===== config.mk =====
export PLATFORM = asap7
export DESIGN_NAME = alu_arbiter
export DESIGN_NICKNAME = d
export VERILOG_FILES = /design/src/rtl/alu_arbiter.sv
export SDC_FILE = /design/constraint.sdc
export NUM_CORES = 1
export LEC_CHECK = 0
export ABC_CLOCK_PERIOD_IN_PS = 470
export BUFFER_PORTS_ARGS = -buffer_cell BUFx3_ASAP7_75t_R
export CAP_MARGIN = 20
export CORE_MARGIN = 3
export CORE_UTILIZATION = 48
export CORNER = TC
export DETAILED_ROUTE_END_ITERATION = 10
export GPL_ROUTABILITY_DRIVEN = 0
export HOLD_SLACK_MARGIN = 15.0
export PLACE_DENSITY = 0.84
export REMOVE_ABC_BUFFERS = 1
export SETUP_SLACK_MARGIN = 30.0
export SLEW_MARGIN = 20
export SYNTH_ARGS = -nofsm -noshare
export SYNTH_HDL_FRONTEND = slang
export SYNTH_SLANG_ARGS = --single-unit

===== constraint.sdc =====
# times in ps, capacitances in fF
create_clock -name clk -period 470 [get_ports clk]
set_clock_uncertainty 10 [all_clocks]
set_input_delay 94 -clock clk [delete_from_list [all_inputs] [get_ports clk]]
set_output_delay 94 -clock clk [all_outputs]
set_load 2 [all_outputs]

===== src/rtl/alu_arbiter.sv =====
// Round-robin arbiter sharing one combinational add/sub/inc/dec unit
// between two valid/ready requesters; results returned per owner.
module alu_arbiter #(
  parameter int WIDTH   = 4,
  parameter bit RR_INIT = 1'b0
) (
  input  logic             clk,
  input  logic             rst_n,
  input  logic             req0_valid,
  output logic             req0_ready,
  input  logic [1:0]       req0_op,
  input  logic [WIDTH-1:0] req0_a,
  input  logic [WIDTH-1:0] req0_b,
  input  logic             req1_valid,
  output logic             req1_ready,
  input  logic [1:0]       req1_op,
  input  logic [WIDTH-1:0] req1_a,
  input  logic [WIDTH-1:0] req1_b,
  output logic             rsp0_valid,
  input  logic             rsp0_ready,
  output logic [WIDTH-1:0] rsp0_sum,
  output logic             rsp0_cout,
  output logic             rsp1_valid,
  input  logic             rsp1_ready,
  output logic [WIDTH-1:0] rsp1_sum,
  output logic             rsp1_cout,
  output logic             alu_c1,
  output logic             alu_c2,
  output logic [WIDTH-1:0] alu_ia,
  output logic [WIDTH-1:0] alu_ib,
  input  logic [WIDTH-1:0] alu_sum,
  input  logic             alu_cout,
  output logic             busy,
  output logic             owner
);

  typedef enum logic [1:0] {
    IDLE  = 2'd0,
    ISSUE = 2'd1,
    RESP  = 2'd2
  } state_t;

  state_t           state;
  state_t           state_nx;
  logic [1:0]       op_q;
  logic [WIDTH-1:0] a_q;
  logic [WIDTH-1:0] b_q;
  logic [WIDTH-1:0] sum_q;
  logic             cout_q;
  logic             owner_q;
  logic             rr_ptr;
  logic             gnt1;
  logic             take;
  logic             own_ready;

  // Requester 1 wins when alone or when the pointer favours it.
  assign gnt1 = req1_valid & (~req0_valid | rr_ptr);
  assign take = (state == IDLE) & (req0_valid | req1_valid);
  assign own_ready = owner_q ? rsp1_ready : rsp0_ready;

  assign req0_ready = (state == IDLE) & req0_valid & ~gnt1;
  assign req1_ready = (state == IDLE) & gnt1;

  always_comb begin
    state_nx = state;
    unique case (state)
      IDLE:    if (take) state_nx = ISSUE;
      ISSUE:   state_nx = RESP;
      RESP:    if (own_ready) state_nx = IDLE;
      default: state_nx = IDLE;
    endcase
  end

  always_ff @(posedge clk or negedge rst_n) begin
    if (!rst_n) begin
      state   <= IDLE;
      op_q    <= '0;
      a_q     <= '0;
      b_q     <= '0;
      sum_q   <= '0;
      cout_q  <= 1'b0;
      owner_q <= 1'b0;
      rr_ptr  <= RR_INIT;
    end else begin
      state <= state_nx;
      if (take) begin
        op_q    <= gnt1 ? req1_op : req0_op;
        a_q     <= gnt1 ? req1_a : req0_a;
        b_q     <= gnt1 ? req1_b : req0_b;
        owner_q <= gnt1;
        rr_ptr  <= ~gnt1;
      end
      if (state == ISSUE) begin
        sum_q  <= alu_sum;
        cout_q <= alu_cout;
      end
    end
  end

  assign alu_c1 = op_q[1];
  assign alu_c2 = op_q[0];
  assign alu_ia = a_q;
  assign alu_ib = b_q;

  assign rsp0_valid = (state == RESP) & ~owner_q;
  assign rsp1_valid = (state == RESP) & owner_q;
  assign rsp0_sum   = sum_q;
  assign rsp1_sum   = sum_q;
  assign rsp0_cout  = cout_q;
  assign rsp1_cout  = cout_q;

  assign busy  = (state != IDLE);
  assign owner = owner_q;

endmodule


---- Word level (Yosys, flattened, before mapping) ----
Cells that the tools add are included.
Widths: inputs -> output; s select.
word-level totals
  bits in registers ....................... 19
  bits of input ports ..................... 31
  word-level logic and storage cells ...... 34
operators by class
  equality and inequality tests ........... 4
  muxes and demuxes ....................... 7
  bitwise logic cells ..................... 12
  reductions and logical operators ........ 3
operators by type and width
  kind                count
  $mux 4              2
  $and 1x1->1         7
  $mux 2              3
  $pmux 2 s3          1
  $ne 2x2->1 const B  2
  $not 1->1           3
  $eq 2x1->1 const B  1
  $eq 2x2->1 const B  1
  $logic_not 2->1     1
  $or 1x1->1          2
  $reduce_and 2->1    1
  $reduce_bool 2->1   1
  $mux 1              1

---- Depth between registers and ports, before layout ----
Gate-level depths: netlist (run 1).
  word-level depth ........................ 5
  gate-level depth with buffers ........... 5
  depth with buffers taken out ............ 3

---- Worst setup path before layout (run 1) ----
OpenSTA, ideal clock, no wires.
  kind .................................... reg-to-output
  from .................................... register state[0]
  to ...................................... output req1_ready
  data arrival time ....................... 166.7 ps
  setup slack ............................. 199.3 ps
  cell stages (with the launch flop) ...... 4
  buffers on the path ..................... 1
  path through ............................ DFFASRHQNx1 -> AND2x4 -> OA211x2 -> BUFx4f
on the way
  longest elaborated chain between the ends .. 2
RTL lines
  what                    line  source
  from (decl)             43    state_t state;
  from (signal assigned)  85    state <= state_nx;
  $logic_not 2->1         62    assign req1_ready = (state == IDLE) & gnt1;
  $and 1x1->1             62
  to (decl)               15    output logic req1_ready,
Every way passes these cells.

---- Worst setup path after layout (run 1) ----
  from .................................... register state[1]
  to ...................................... output req0_ready
on the way
  longest elaborated chain between the ends .. 3
RTL lines
  what                       line  source
  $logic_not 2->1            61    assign req0_ready = (state == IDLE) & req0_valid & ~gnt1;
  $and 1x1->1 (2 in series)  61
  to (decl)                  10    output logic req0_ready,
Every way passes these cells.

==> metrics.cfg, run 1 <==
[global_routing]
track_usage_pct = 3.90
grt_max_degree = 20
overflow = 0
use_m3_pct = 7.45
grt_pass1_wl_um = 587
use_m2_pct = 5.53
grt_pass1_vias = 1072
busiest_layer = M3
grt_util_m4_pct = 2.59

[clock_network]
cts_tree = done
clk_pin_slew_ps = 34
clock_sinks = 19
htree_levels = 1
clk_latency_ps = 46
cts_hold_buf = 0
cts_setup_buffers = 0
cts_root_buf = BUFx2
cts.path.max_buffers = 2
ctsResizeCount = 0
cts_buffers = 3

[detailed_routing]
first_iter_violations = 23
avgViaCountPerCell = 5.68
wl_per_cell_um = 2.14
routed_wl_um = 407
route.detailed.drc = 0
final_antenna_net_count = 0
dr.pass1.iters = 2
vias = 1079

[final_layout]
mostFrequentLayoutCells = BUFx3 (56), INVx1 (23), DFFASRHQNx1 (19), TIEHIx1 (19), AO222x2 (10)
layout_commonest_cell = BUFx3
drive_above_1_share_pct = 48.1
nFillCells = 138
final-seq-area_um2 = 7.20
fin_nets = 186
multi_input_area_um2 = 3.94
num_antenna_cells = 0
post_layout_nonfiller_instances = 190
area_growth_syn_to_layout_pct = 48.4

[run_status]
status = complete, no violations

[synthesis]
synth_cell_types = 14
syn_area_per_cell_um2 = 0.153
synth_area_leaders = DFFASRHQNx1 (55%), AO222x2 (13%), INVx1 (7.7%)
yosys.area.top_type = DFFASRHQNx1
synth_seq_cells = 19
synth_cells = 85
ys_seq_area_share_pct = 55.3
synth_warnings = 1
yosysTopAreaCellShare_pct = 55.3
syn_area_um2 = 13.0

[floorplanning]
num_io_pins = 57
initial_core_util_pct = 51.7
die_area_um2 = 126
die_w_um = 11.2
rows = 18
coreArea_um2 = 25.2
die_h_um = 11.2

[critical_path]
rrSetupSlack_ps = 227
critical_path_class = register to output port
cp_slowest_cell = DFFASRHQNx1
worstSetupEndpoint = req0_ready
r2r-end = alu_ib[0]$_DFFE_PN0P_
crit_family = flip-flops
start_kind = register
worst-path-stages = 3
worst-path-buf-inv = 1
cp_cell_sequence = AND2x4 > OA211x2 > BUFx3
critPathArrivalTime_ps = 255
cp_max_fo = 12
critPathLaunch = state[1]$_DFFE_PN0P_
cpPeakStageDelay_ps = 90
reg2regPathDepth = 3
required_ps = 366
r2r_start = state[1]$_DFFE_PN0P_
end_kind = output port

[place]
hpwl_um = 361
placed_cells = 186
numPortBuffers = 56

[job]
cap_violations = 0

[sta]
holdWs_ps = 32.4
period_share_pct = 76.3
rsz0062_at_grt = no
timing_hold_violations_final = 0
setup_viol_count_final = 0
slew_headroom_pct = 71.9
fmax_ghz = 2.79
fin_tns_setup_ps = 0
tightest_slew_ps = 90.0
period_needed_ps = 359
slew_viol_final = 0

[power]
leakage_nw = 13.5
irDropWorstVdd_v = 0.00589
powerDensity_nw_per_um2 = 14300

[worst_hold_path]
min-delay-path-class = input pin to asynchronous set/reset pin

==> flip-flops by register name (all words and copies together) (netlist names) <==
name and count:
owner 1, alu_ia 4, op_q 2, rsp0_cout 1
state 2, rsp0_sum 4, alu_ib 4, rr_ptr 1
==> where the power goes <==
group / leakage [nW] / internal, mW / switching (mW)
sequential: 3.23 / 0.0805 / 0.0117
combinational: 9.77 / 0.0792 / 0.0751
clock: 0.512 / 0.0155 / 0.0146
total: 13.5 / 0.175 / 0.101
==> cell usage after synthesis <==
cell type     n
INVx1        23
DFFASRHQNx1  19
AO222x2      10
AO21x1        8
AND3x1        7
BUFx2         6
BUFx6f        2
NAND2x1       2
OA211x2       2
OAI21x1       2
AND2x2        1
AND2x4        1
BUFx4f        1
TIEHIx1       1
==> per-layer routing <==
metal | up-vias | wire (um)
M6 | 0 | 0
M2 | 527 | 91
M5 | 2 | 75
M4 | 51 | 60
M3 | 98 | 180
M1 | 401 | -
M7 | - | 0
==> final cells by class <==
class	instances	share of cell area [%]
clock buffer	4	2.19
multi-input combinational	33	20.3
tie	19	4.30
timing repair buffer	56	25.3
tap	36	5.43
inverter	23	5.20
sequential	19	37.2
==> logic make-up after synthesis <==
logic type	after synthesis	synth area share [%]
buffers and inverters	32	14.2
other	1	0.336
and+or+nand+nor	11	7.83
DFF	19	55.3
AOI/OAI and AO/OA	22	22.4
==> worst min path at each step <==
stage                                 start                 endpoint  cells after the start
floorplan                rr_ptr$_DFFE_PN0P_       rr_ptr$_DFFE_PN0P_                      2
global placement    rsp0_sum[2]$_DFFE_PN0P_  rsp0_sum[2]$_DFFE_PN0P_                      2
detailed placement       rr_ptr$_DFFE_PN0P_       rr_ptr$_DFFE_PN0P_                      2
CTS                                   rst_n    alu_ia[2]$_DFFE_PN0P_                      1
global route                          rst_n    alu_ia[0]$_DFFE_PN0P_                      1
finish                                rst_n    alu_ib[1]$_DFFE_PN0P_                      1
==> per-stage QoR <==
stage	utilization, %	area [um2]	setup WS (ps)	total power [mW]
4_1_cts	76.8	19.3	110	0.281
3_5_place_dp	75.1	18.9	168	0.251
3_3_place_gp	75.1	18.9	171	0.249
6_report	76.8	19.3	111	0.276
2_1_floorplan	-	13.0	203	0.185
5_1_grt	76.8	19.3	102	0.289
Power figures use the tool's default switching activity.
==> run 2, diff against run 1 <==
--- a/config.mk
+++ b/config.mk
@@ -5,16 +5,17 @@
 export SDC_FILE = /design/constraint.sdc
 export NUM_CORES = 1
 export LEC_CHECK = 0
-export ABC_CLOCK_PERIOD_IN_PS = 470
+export ABC_AREA = 1
+export ABC_CLOCK_PERIOD_IN_PS = 326
 export BUFFER_PORTS_ARGS = -buffer_cell BUFx3_ASAP7_75t_R
 export CAP_MARGIN = 20
 export CORE_MARGIN = 3
-export CORE_UTILIZATION = 48
+export CORE_UTILIZATION = 45
 export CORNER = TC
 export DETAILED_ROUTE_END_ITERATION = 10
 export GPL_ROUTABILITY_DRIVEN = 0
 export HOLD_SLACK_MARGIN = 15.0
-export PLACE_DENSITY = 0.84
+export PLACE_DENSITY = 0.77
 export REMOVE_ABC_BUFFERS = 1
 export SETUP_SLACK_MARGIN = 30.0
 export SLEW_MARGIN = 20
==> constraint.sdc (replaced) <==
# times in ps, capacitances in fF
create_clock -name clk -period 326 [get_ports clk]
set_clock_uncertainty 10 [all_clocks]
set_input_delay 65.2 -clock clk [delete_from_list [all_inputs] [get_ports clk]]
set_output_delay 65.2 -clock clk [all_outputs]
set_load 2 [all_outputs]
==> metrics.cfg, run 2 <==
[detailed_routing]
avgViaCountPerCell = 5.29  ; was 5.68
final_antenna_net_count = 0  ; unchanged
vias = 1439  ; was 1,079
dr.pass1.iters = 3  ; was 2
wl_per_cell_um = 1.73  ; was 2.14 um
route.detailed.drc = 0  ; unchanged
first_iter_violations = 27  ; was 23
routed_wl_um = 470  ; was 407 um

[clock_network]
cts.path.max_buffers = 2  ; unchanged
htree_levels = 1  ; unchanged
clk_pin_slew_ps = 34  ; about the same
cts_root_buf = BUFx2  ; unchanged
clk_latency_ps = 45  ; was 46 ps
cts_buffers = 3  ; unchanged
cts_tree = done  ; unchanged
clock_sinks = 19  ; unchanged

[sta]
setup_viol_count_final = 0  ; unchanged
rsz0062_at_grt = yes  ; was no
tightest_slew_ps = 93.0  ; was 90.0 ps
slew_viol_final = 0  ; unchanged
slew_headroom_pct = 70.9  ; was 71.9%
holdWs_ps = 18.4  ; was 32.4 ps
fin_tns_setup_ps = 0  ; unchanged
period_share_pct = 89.4
fmax_ghz = 3.43
setup_ws_ps = 34.6  ; was 111 ps
period_needed_ps = 291
timing_hold_violations_final = 0  ; unchanged

[global_routing]
track_usage_pct = 3.68  ; was 3.90%
grt_max_degree = 20  ; unchanged
grt_pass1_wl_um = 741  ; was 587 um
overflow = 0  ; unchanged
grt_pass1_vias = 1456  ; was 1,072

[synthesis]
synth_cells = 150  ; was 85
synth_warnings = 1  ; unchanged
synth_cell_types = 18  ; was 14
syn_area_per_cell_um2 = 0.129  ; was 0.153 um2
yosys.area.top_type = DFFASRHQNx1  ; unchanged
synth_area_leaders = DFFASRHQNx1 (37%), NAND2x2 (11%), INVx1 (9.2%)  ; was DFFASRHQNx1 (55%), AO222x2 (13%), INVx1 (7.7%)
ys_top_cells_by_count = INVx1 (41), DFFASRHQNx1 (19), NAND2x2 (14)  ; was INVx1 (23), DFFASRHQNx1 (19), AO222x2 (10)
ys.flop_type = DFFASRHQNx1  ; unchanged
synth_seq_cells = 19  ; unchanged
syn_area_um2 = 19.4  ; was 13.0 um2
synth.most_common_cell = INVx1  ; unchanged
yosysTopAreaCellShare_pct = 37.1  ; was 55.3%
ys_seq_area_share_pct = 37.1  ; was 55.3%
async_reset_ff_share_pct = 100  ; unchanged

[place]
placed_cell_area_um2 = 25.5  ; was 18.9 um2
numPortBuffers = 56  ; unchanged
placed_cells = 261  ; was 186
pre_cts_ws_ps = 45.4  ; was 168 ps
hpwl_um = 418  ; was 361 um

[critical_path]
worst-path-buf-inv = 2  ; was 1
cp_max_fo = 3  ; was 12
cp_slowest_cell = DFFASRHQNx1  ; unchanged
cpPeakStageDelay_ps = 76  ; was 90 ps
critical_path_class = register to output port  ; unchanged
rrSetupSlack_ps = 63  ; was 227 ps
r2r-end = alu_ia[3]$_DFFE_PN0P_  ; was alu_ib[0]$_DFFE_PN0P_
required_ps = 251  ; was 366 ps
reg2regPathDepth = 6  ; was 3
end_kind = output port  ; unchanged
cp_cell_sequence = BUFx3 > OR2x4 > NOR2x1 > BUFx3  ; was AND2x4 > OA211x2 > BUFx3
r2r_start = state[0]$_DFFE_PN0P_  ; was state[1]$_DFFE_PN0P_
critPathArrivalTime_ps = 216  ; was 255 ps
cpMostUsedCell = BUFx3
crit_family = flip-flops  ; unchanged
start_kind = register  ; unchanged

[power]
switching_share_pct = 43.9  ; was 36.7%
clkPwrFrac_pct = 9.0  ; was 10.9%
powerDensity_nw_per_um2 = 18200  ; was 14,300 nW/um2
leakage_nw = 18.7  ; was 13.5 nW
netSwitchingPower_mw = 0.214  ; was 0.101 mW
p_comb_share_pct = 64.5  ; was 55.8%
seq_power_share_pct = 26.5  ; was 33.3%
irDropWorstVdd_v = 0.00480  ; was 0.00589 V
internal-power_mw = 0.274  ; was 0.175 mW
total_power_mw = 0.488  ; was 0.276 mW

[floorplanning]
die_w_um = 12.6  ; was 11.2 um
coreArea_um2 = 40.6  ; was 25.2 um2
die_area_um2 = 158  ; was 126 um2
die_h_um = 12.6  ; was 11.2 um
num_io_pins = 57  ; unchanged
rows = 23  ; was 18
initial_core_util_pct = 47.8  ; was 51.7%

[final_layout]
layout_commonest_cell = BUFx3  ; unchanged
mostFrequentLayoutCells = BUFx3 (64), INVx1 (37), DFFASRHQNx1 (19), TIEHIx1 (19), NAND2x2 (16)  ; was BUFx3 (56), INVx1 (23), DFFASRHQNx1 (19), TIEHIx1 (19), AO222x2 (10)
post_layout_nonfiller_instances = 272  ; was 190
utilization_pct = 66.0  ; was 76.8%
final_area_um2 = 26.8  ; was 19.3 um2
fin_nets = 258  ; was 186
final-seq-area_um2 = 7.20  ; unchanged
nFillCells = 223  ; was 138
multi_input_area_um2 = 9.21  ; was 3.94 um2
drive_above_1_share_pct = 42.0  ; was 48.1%
area_growth_syn_to_layout_pct = 38.2  ; was 48.4%
num_antenna_cells = 0  ; unchanged

[worst_hold_path]
min-delay-path-class = input pin to asynchronous set/reset pin  ; unchanged

[run_status]
status = complete, no violations  ; unchanged

[job]
cap_violations = 0  ; unchanged

## run 2: cell count changes after synthesis, moves of 2 or more
cell	delta
AOI21x1	+10
NAND2x1	+9
AOI211x1	+10
INVx1	+18
NAND2x2	+14
OAI21x1	+11
OA211x2	-2
AO222x2	-10
NOR2x1	+3
AO21x1	-2
BUFx2	+4
AND3x1	-2
## run 2: worst max path at each step
stage	from	end	slack (ps)	cells after the start
after global routing	state[0]$_DFFE_PN0P_	req1_ready	27	5
after detailed placement	req1_valid	alu_ia[3]$_DFFE_PN0P_	45	7
after global placement	req1_valid	alu_ib[2]$_DFFE_PN0P_	50	7
final	state[1]$_DFFE_PN0P_	rsp1_valid	35	4
after floorplan	rr_ptr$_DFFE_PN0P_	req0_ready	-7	5
after CTS	state[0]$_DFFE_PN0P_	req1_ready	27	5
## run 2: cell type report
cell class	count	area share, %
clock buffers	4	1.58
inverters	42	7.34
multi-input cells	76	34.4
flip-flops and latches	19	26.9
well taps	46	5.01
tie cells	19	3.10
repair buffers	66	21.7
## run 2: logic make-up (layout without fill, tap and decap cells)
group / Yosys count / in the layout / share of synthesized area [%]
buffers and inverters: 54 / 112 / 15.7
AOI/OAI and AO/OA: 39 / 39 / 25.6
DFF: 19 / 19 / 37.1
other: 1 / 19 / 0.226
and+or+nand+nor: 37 / 37 / 21.4
## run 2: per-layer routing
layer | track usage (%) | vias up | wire length [um]
M3 | 7.18 | 84 | 227
M7 | 0 | - | 0
M6 | 0 | 0 | 0
M1 | - | 581 | -
M4 | 1.47 | 58 | 39
M5 | 3.71 | 2 | 78
M2 | 5.81 | 714 | 124
## run 2: what timing repair did
action	in CTS	in global routing
hold buffers	1	0
hold endpoints to repair	19	0
cloned	0	0
pin swaps	1	5
setup buffers	2	4
setup endpoints to repair	4	4
resized for setup	1	6
## run 2: power by group through the flow
stage | Combinational (mW) | Clock [mW] | Sequential [mW]
after CTS | 0.309 | 0.0443 | 0.130
after global placement | 0.299 | 0 | 0.134
after floorplan | 0.189 | 0 | 0.139
after detailed placement | 0.300 | 0 | 0.135
final | 0.315 | 0.0440 | 0.129
after global routing | 0.332 | 0.0466 | 0.132
==> run 3, diff against run 2 <==
--- a/config.mk
+++ b/config.mk
@@ -5,8 +5,7 @@
 export SDC_FILE = /design/constraint.sdc
 export NUM_CORES = 1
 export LEC_CHECK = 0
-export ABC_AREA = 1
-export ABC_CLOCK_PERIOD_IN_PS = 326
+export ABC_CLOCK_PERIOD_IN_PS = 296
 export BUFFER_PORTS_ARGS = -buffer_cell BUFx3_ASAP7_75t_R
 export CAP_MARGIN = 20
 export CORE_MARGIN = 3
@@ -15,7 +14,7 @@
 export DETAILED_ROUTE_END_ITERATION = 10
 export GPL_ROUTABILITY_DRIVEN = 0
 export HOLD_SLACK_MARGIN = 15.0
-export PLACE_DENSITY = 0.77
+export PLACE_DENSITY = 0.8
 export REMOVE_ABC_BUFFERS = 1
 export SETUP_SLACK_MARGIN = 30.0
 export SLEW_MARGIN = 20
==> constraint.sdc (replaced) <==
# times in ps, capacitances in fF
create_clock -name clk -period 296 [get_ports clk]
set_clock_uncertainty 10 [all_clocks]
set_input_delay 59.2 -clock clk [delete_from_list [all_inputs] [get_ports clk]]
set_output_delay 59.2 -clock clk [all_outputs]
set_load 2 [all_outputs]
==> metrics.cfg, run 3 (synthesized netlist as in run 1, its figures left out) <==
[critical_path]
critical_path_class = register to output port  ; unchanged
start_kind = register  ; unchanged
required_ps = 227  ; was 251 ps
cp_cell_sequence = AND2x4 > OA211x2 > BUFx6f  ; was BUFx3 > OR2x4 > NOR2x1 > BUFx3
cp_slowest_cell = DFFASRHQNx1  ; unchanged
worst-path-stages = 3  ; was 4
critPathArrivalTime_ps = 202  ; was 216 ps
crit_family = flip-flops  ; unchanged
end_kind = output port  ; unchanged
cpPeakStageDelay_ps = 69  ; was 76 ps
worst-path-buf-inv = 1  ; was 2
cp_max_fo = 4  ; was 3
reg2regPathDepth = 4  ; was 6

[detailed_routing]
wl_m3_um = 174  ; was 227 um
first_iter_violations = 18  ; was 27
route.detailed.drc = 0  ; unchanged
wl_per_cell_um = 2.13  ; was 1.73 um
avgViaCountPerCell = 5.66  ; was 5.29
drt-m2-wl_um = 99  ; was 124 um
dr_wl_m4_um = 53  ; was 39 um
vias = 1131  ; was 1,439
dr.pass1.iters = 2  ; was 3
final_antenna_net_count = 0  ; unchanged
routed_wl_um = 426  ; was 470 um

[clock_network]
cts_tree = done  ; unchanged
clock_sinks = 19  ; unchanged
htree_levels = 1  ; unchanged
clk_latency_ps = 44  ; was 45 ps
cts_buffers = 3  ; unchanged
cts.path.max_buffers = 2  ; unchanged
clk_pin_slew_ps = 31  ; was 34 ps
cts_root_buf = BUFx2  ; unchanged

[global_routing]
overflow = 0  ; unchanged
grt_pass1_wl_um = 614  ; was 741 um
grt_pass1_vias = 1121  ; was 1,456
grt_max_degree = 20  ; unchanged
track_usage_pct = 3.96  ; was 3.68%

[floorplanning]
initial_core_util_pct = 47.5  ; was 47.8%
coreArea_um2 = 27.4  ; was 40.6 um2
die_area_um2 = 130  ; was 158 um2
num_io_pins = 57  ; unchanged
die_w_um = 11.4  ; was 12.6 um
die_h_um = 11.4  ; was 12.6 um
rows = 19  ; was 23

[final_layout]
final-seq-area_um2 = 7.20  ; unchanged
drive_above_1_share_pct = 51.2  ; was 42.0%
utilization_pct = 73.3  ; was 66.0%
final_area_um2 = 20.1  ; was 26.8 um2
mostFrequentLayoutCells = BUFx3 (61), INVx1 (22), DFFASRHQNx1 (19), TIEHIx1 (19), AO222x2 (10)  ; was BUFx3 (64), INVx1 (37), DFFASRHQNx1 (19), TIEHIx1 (19), NAND2x2 (16)
fin_nets = 194  ; was 258
nFillCells = 146  ; was 223
num_antenna_cells = 0  ; unchanged
layout_commonest_cell = BUFx3  ; unchanged
area_growth_syn_to_layout_pct = 54.2  ; was 38.2%
multi_input_area_um2 = 3.94  ; was 9.21 um2

[sta]
period_share_pct = 91.6
slew_headroom_pct = 72.6  ; was 70.9%
fin_tns_setup_ps = 0  ; unchanged
fmax_ghz = 3.69
period_needed_ps = 271
tightest_slew_ps = 87.8  ; was 93.0 ps
slew_viol_final = 0  ; unchanged
rsz0062_at_grt = yes  ; unchanged
timing_hold_violations_final = 0  ; unchanged
setup_viol_count_final = 0  ; unchanged

[run_status]
status = complete, no violations  ; unchanged

[job]
cap_violations = 0  ; unchanged

[power]
irDropWorstVdd_v = 0.0108  ; was 0.00480 V
total_power_mw = 0.451  ; was 0.488 mW
powerDensity_nw_per_um2 = 22400  ; was 18,200 nW/um2
leakage_nw = 14.5  ; was 18.7 nW

[worst_hold_path]
min-delay-path-class = input pin to asynchronous set/reset pin  ; unchanged

[place]
placed_cell_area_um2 = 19.1  ; was 25.5 um2
numPortBuffers = 56  ; unchanged
hpwl_um = 376  ; was 418 um

-- run 3: cell types whose count changed in the layout (fill, tap and decap cells not counted), moves of 2 or more --
cell      change
NAND2x1       -7
AO21x1        +2
AOI211x1     -10
OAI21x1      -11
INVx1        -15
INVx2         -4
NAND2x2      -16
AO222x2      +10
AND3x1        +2
NOR2x1        -3
AOI21x1      -10
BUFx3         -3
OA211x2       +2
-- run 3: layer usage --
layer  vias to the layer above  part of all wire (%)  GRT usage, %
M7                           -                     0             0
M6                           0                     0             0
M5                           0                    23          5.13
M4                          50                    12          2.08
M3                         101                    41          7.13
M2                         563                    23          5.55
M1                         417                     -             -
-- run 3: cell type report --
class                           count  share of cell area, %
Sequential cell                    19                   35.8
Multi-Input combinational cell     33                   19.6
Inverter                           23                   5.15
Tap cell                           38                   5.51
Tie cell                           19                   4.13
Clock buffer                        4                   1.45
Timing Repair Buffer               64                   28.4
-- run 3: report_power, final --
group / internal, mW / switching (mW) / total [mW]
clock: 0.0138 / 0.0218 / 0.0356
sequential: 0.128 / 0.0133 / 0.141
combinational: 0.144 / 0.131 / 0.275
-- run 3: what timing repair did --
item | 4_1_cts | 5_1_grt
gates resized for setup | 2 | 2
endpoints found under the hold margin | 19 | 0
gates cloned | 0 | 0
endpoints found under the setup margin | 4 | 4
pin swaps | 3 | 2
hold buffers | 1 | 0
setup buffers | 4 | 2
-- run 3: path summary, 6_finish.rpt --
| path | from | endpoint | slack, ps |
|---|---|---|---|
| min in group clk | rsp1_ready | state[1]$_DFFE_PN0P_ | 24 |
| setup reg to reg | state[0]$_DFFE_PN0P_ | alu_ia[3]$_DFFE_PN0P_ | 70 |
| hold / removal | rst_n | op_q[0]$_DFFE_PN0P_ | 16 |
| hold reg to reg | rsp0_sum[0]$_DFFE_PN0P_ | rsp0_sum[0]$_DFFE_PN0P_ | 62 |
| setup / recovery | state[0]$_DFFE_PN0P_ | req1_ready | 25 |
| max in group asynchronous | rst_n | alu_ia[3]$_DFFE_PN0P_ | 237 |
-- run 3: through the flow --
stage                     setup WS, ps  hold WS [ps]  instances
final                             24.8          15.6        200
after detailed placement          39.1          54.7        189
after CTS                         23.5          15.8        198
after floorplan                   64.3          28.0         94
after global routing              18.9          15.9        200
after global placement            42.1          54.0        189
